File: src/rtl/deco_prioridad_reg.sv
// Registered select-code decoder with a minimum output hold time.
// Latency: code accepted at edge k, salida/salida_valid updated at edge k+1.
// Backpressure: sel_ready high only in IDLE with borrar low; codes offered outside IDLE are dropped, never queued.
//
// Ports:
//   clk, rst_n          single rising-edge clock, async active-low reset
//   sel_i/sel_valid/sel_ready  select-code handshake
//   borrar              synchronous clear of salida and the FSM (wins over everything)
//   salida              registered decoded output (N_CH bits)
//   salida_valid        one-cycle pulse when salida updates
//   fuera_rango         one-cycle pulse alongside salida_valid for an out-of-range code
//   ocupado             high whenever the FSM is not in IDLE
// Build option: define DECO_PRIORIDAD_TERMO_EN for thermometer output instead of one-hot.
module deco_prioridad_reg #(
    parameter int SEL_W    = 4,
    parameter int N_CH     = 8,
    parameter int BASE     = 3,
    parameter int HOLD_CYC = 4
) (
    input  logic             clk,
    input  logic             rst_n,
    input  logic [SEL_W-1:0] sel_i,
    input  logic             sel_valid,
    output logic             sel_ready,
    input  logic             borrar,
    output logic [N_CH-1:0]  salida,
    output logic             salida_valid,
    output logic             fuera_rango,
    output logic             ocupado
);

    typedef enum logic [1:0] {
        IDLE   = 2'd0,
        DECODE = 2'd1,
        HOLD   = 2'd2
    } state_t;

    localparam logic [7:0]     HOLD_LD = 8'(HOLD_CYC - 1);
    localparam logic [SEL_W:0] BASE_X  = (SEL_W+1)'(BASE);
    localparam logic [SEL_W:0] NCH_X   = (SEL_W+1)'(N_CH);

    state_t            state_q, state_d;
    logic [SEL_W-1:0]  sel_q, sel_d;
    logic [7:0]        cnt_q, cnt_d;
    logic [N_CH-1:0]   salida_q, salida_d;
    logic              vld_q, vld_d;
    logic              fr_q, fr_d;

    // Offset computed one bit wider than the code so that codes below BASE
    // land at the top of the range and fail the in-range test instead of
    // wrapping into a valid channel.
    logic [SEL_W:0]    off;
    logic              in_rng;
    logic [N_CH-1:0]   dec_val;

    always_comb begin
        off     = {1'b0, sel_q} - BASE_X;
        in_rng  = (off < NCH_X);
        dec_val = '0;
        for (int i = 0; i < N_CH; i++) begin
`ifdef DECO_PRIORIDAD_TERMO_EN
            dec_val[i] = in_rng && (off >= (SEL_W+1)'(i));
`else
            dec_val[i] = in_rng && (off == (SEL_W+1)'(i));
`endif
        end
    end

    always_comb begin
        state_d  = state_q;
        sel_d    = sel_q;
        cnt_d    = cnt_q;
        salida_d = salida_q;
        vld_d    = 1'b0;
        fr_d     = 1'b0;
        if (borrar) begin
            // Clear dominates both a pending handshake and a DECODE completion.
            state_d  = IDLE;
            cnt_d    = '0;
            salida_d = '0;
        end else begin
            case (state_q)
                IDLE: begin
                    if (sel_valid) begin
                        sel_d   = sel_i;
                        state_d = DECODE;
                    end
                end
                DECODE: begin
                    salida_d = dec_val;
                    vld_d    = 1'b1;
                    fr_d     = ~in_rng;
                    cnt_d    = HOLD_LD;
                    state_d  = HOLD;
                end
                HOLD: begin
                    // Counter loaded with HOLD_CYC-1; leaving on the zero edge
                    // gives exactly HOLD_CYC cycles in this state.
                    if (cnt_q == 8'd0) begin
                        state_d = IDLE;
                    end else begin
                        cnt_d = cnt_q - 8'd1;
                    end
                end
                default: begin
                    state_d = IDLE;
                end
            endcase
        end
    end

    always_ff @(posedge clk or negedge rst_n) begin
        if (!rst_n) begin
            state_q  <= IDLE;
            sel_q    <= '0;
            cnt_q    <= '0;
            salida_q <= '0;
            vld_q    <= 1'b0;
            fr_q     <= 1'b0;
        end else begin
            state_q  <= state_d;
            sel_q    <= sel_d;
            cnt_q    <= cnt_d;
            salida_q <= salida_d;
            vld_q    <= vld_d;
            fr_q     <= fr_d;
        end
    end

    // rst_n gates ready so no handshake is advertised while reset is held.
    assign sel_ready    = rst_n && (state_q == IDLE) && !borrar;
    assign ocupado      = (state_q != IDLE);
    assign salida       = salida_q;
    assign salida_valid = vld_q;
    assign fuera_rango  = fr_q;

endmodule

File: config.mk
export PLATFORM = ihp-sg13g2
export DESIGN_NAME = deco_prioridad_reg
export DESIGN_NICKNAME = d
export VERILOG_FILES = /design/src/rtl/deco_prioridad_reg.sv
export SDC_FILE = /design/constraint.sdc
export NUM_CORES = 1
export LEC_CHECK = 0
export BUFFER_PORTS_ARGS = -buffer_cell sg13g2_buf_4
export CAP_MARGIN = 20
export CORE_ASPECT_RATIO = 0.75
export CORE_MARGIN = 35
export CORE_UTILIZATION = 41
export CTS_BUF_LIST = sg13g2_buf_4 sg13g2_buf_8
export DETAILED_ROUTE_END_ITERATION = 6
export PLACE_DENSITY_LB_ADDON = 0.12
export SLEW_MARGIN = 40
export SYNTH_ARGS = -nofsm -noshare
export SYNTH_HDL_FRONTEND = slang
export SYNTH_SLANG_ARGS = --single-unit
File: constraint.sdc
create_clock -name clk -period 1.9 [get_ports clk]
set_input_delay 0.095 -clock clk [delete_from_list [all_inputs] [get_ports clk]]
set_output_delay 0.095 -clock clk [all_outputs]
set_load 0.01 [all_outputs]
==> run metrics <==
status finished, final reports clean; synth top area cells dfrbpq_1, a21oi_1, nand2_1; highest-count cells in the layout ignoring fill and taps buf_4, dfrbpq_1, a21oi_1, nand2_1; TNS Setup 0 ns; Synth Cell Area 0.00224 mm2; vias 1014; Worst Hold Path EP cnt_q[4]$_DFFE_PN0P_; Worst Hold Launch borrar; post-CTS setup buffers 0; Slowest cell on crit path dfrbpq_1; slowest stage delay, CP 0.23 ns; capturing point of the worst reg2reg path cnt_q[6]$_DFFE_PN0P_; Worst Path Arrival 1.16 ns; Max VDD drop 7.08 mV; initial antenna violation count 0; Slew HR 89.5%; Worst-Margin Slew 0.263 ns; share of the synthesized area in the top cell type 52.5%; Area Growth Syn to Fin 15.1%; most area-hungry cell type in the Yosys netlist dfrbpq_1; Tmin final 1.10 ns; classification of the worst-slack hold path in -> reg; Static Leak 169 nW; setup violators final 0; post-CTS sizing 0; max-fanout violation count 0; n_taps 0; gr usage total 2.70%; YS warnings 1; WP data required 1.96 ns; Synth Net Count 144; CTS sink cnt 24; CTS HTree Levels 2; core box area 0.00514 mm2; Hold Buf Count CTS 0; worst r2r src state_q[0]$_DFFE_PN0P_; layout cell share with drive strength beyond 1 17.2%; Slew Limit Fails 0; Hold Path Depth 2; Yosys reg bits 24; number of global-route vias before repair 1101; Max FO, Critical Path 8; die area 0.0208 mm2; Die X 155 um; FP Rows 16; drt drc 0; Critical Path End Type flop; CP startpoint kind flop; CTS Buf Count 5; Reg clk slew, reported paths 0.04 ns; global-route wire length before repair 6470 um; PwrDens 410 mW/mm2; Synth cell types 26; Final GP Congestion 0.485; Cell Chain, Critical Path buf_1 > or3_2 > nor4_2 > nand3b_1 > a21oi_1; Initial DRC Count 63; Mapped Avg Cell Area 16.5 um2; overflow left after global routing 0; nets 173; Final HPWL DP 3250 um; ANT cells 0; max cap viols 0; DR vias/cell 6.22; antenna-violating nets left 0; Crit Path Category reg -> reg; I/O pin count 20; largest net degree at the start of global routing 9; cells after synthesis 136; Hold WS 0.0598 ns; final core occ 50.2%; clk buf depth 2; CTS Root Cell buf_4; unrepaired setup endpoints after global routing false; die extent in y 134 um; FMAX 909 MHz; Wirelength per Cell 24.9 um; clk_skew 0.00292 ns; worst skew pair latency 0.19 ns; final-report hold violation count 0; ys flop type dfrbpq_1; worst reg2reg path depth 5; I/O Buffers 19; worst setup slack for register-to-register paths 0.80 ns; Pre-antenna DRT Iters 4; sequential-to-total area share from yosys stat 52.5%; CTS tree done; final wirelength 4060 um; Final period util 57.9%; Starting Density 43.6%
==> stage by stage <==
step / area (um2) / setup slack, ns / instances / total power, W
2_1_floorplan: 2240 / 1.02 / 136 / 0.000824
5_1_grt: 2580 / 0.710 / 163 / 0.00110
3_5_place_dp: 2510 / 0.816 / 158 / 0.000871
3_3_place_gp: 2510 / 0.855 / 158 / 0.000868
6_report: 2580 / 0.800 / 163 / 0.00106
4_1_cts: 2580 / 0.805 / 163 / 0.00107
==> area by class of cell <==
cell class | instances | area [um2]
repair buffers | 28 | 341
fillers | 319 | 2560
multi-input cells | 96 | 936
flip-flops and latches | 24 | 1180
clock buffers | 5 | 72.6
inverters | 10 | 54.4
==> power by group <==
part	switching (W)	internal, W
combinational	0.0000600	0.0000546
sequential	0.0000284	0.000719
clock	0.0000994	0.0000969
==> cell families (layout without fill, tap and decap cells) <==
group | Yosys count | after routing | share of synthesized area [%]
AO/OA/AOI/OAI | 29 | 29 | 12.1
flip-flops | 24 | 24 | 52.5
XOR/XNOR | 1 | 1 | 0.648
buffers and inverters | 16 | 43 | 5.75
multiplexers | 4 | 4 | 3.24
AND/OR/NAND/NOR | 62 | 62 | 25.8
==> state kept, by name, indices dropped and copies added (netlist names) <==
name          cells
salida            8
state_q           2
sel_q             4
salida_valid      1
cnt_q             8
fuera_rango       1
==> critical path: cells and delay by family, from the launching register on <==
family / cells / cell delay (ns)
AND/OR/NAND/NOR: 3 / 0.51
flip-flops: 1 / 0.23
AO/OA/AOI/OAI: 1 / 0.08
buffers and inverters: 1 / 0.15
==> how the worst max path moves through the flow <==
stage / from / endpoint / slack [ns]
after floorplan: cnt_q[2]$_DFFE_PN0P_ / cnt_q[6]$_DFFE_PN0P_ / 1.02
after global placement: state_q[0]$_DFFE_PN0P_ / cnt_q[6]$_DFFE_PN0P_ / 0.86
after detailed placement: state_q[0]$_DFFE_PN0P_ / cnt_q[6]$_DFFE_PN0P_ / 0.82
after CTS: state_q[0]$_DFFE_PN0P_ / cnt_q[6]$_DFFE_PN0P_ / 0.80
after global routing: state_q[0]$_DFFE_PN0P_ / cnt_q[6]$_DFFE_PN0P_ / 0.71
final: state_q[0]$_DFFE_PN0P_ / cnt_q[6]$_DFFE_PN0P_ / 0.80
==> synth_stat cells (2+ instances only) <==
library cell	instances
a21oi_1	16
a22oi_1	2
and2_1	3
buf_4	3
dfrbpq_1	24
inv_1	10
mux2_1	4
nand2_1	16
nand2b_1	3
nand3b_1	3
nor2_1	7
nor2b_1	4
nor3_1	7
nor4_1	10
o21ai_1	10
or2_1	2
or2_2	2
or3_1	2
==> layer usage <==
layer	global-route usage, %	vias up	wire (um)
Metal3	4.92	6	2070
Metal4	0	2	7
Metal5	0	-	4
Metal2	5.97	463	1980
Metal1	-	543	-
No activity file was read; power rests on OpenSTA's default activity.
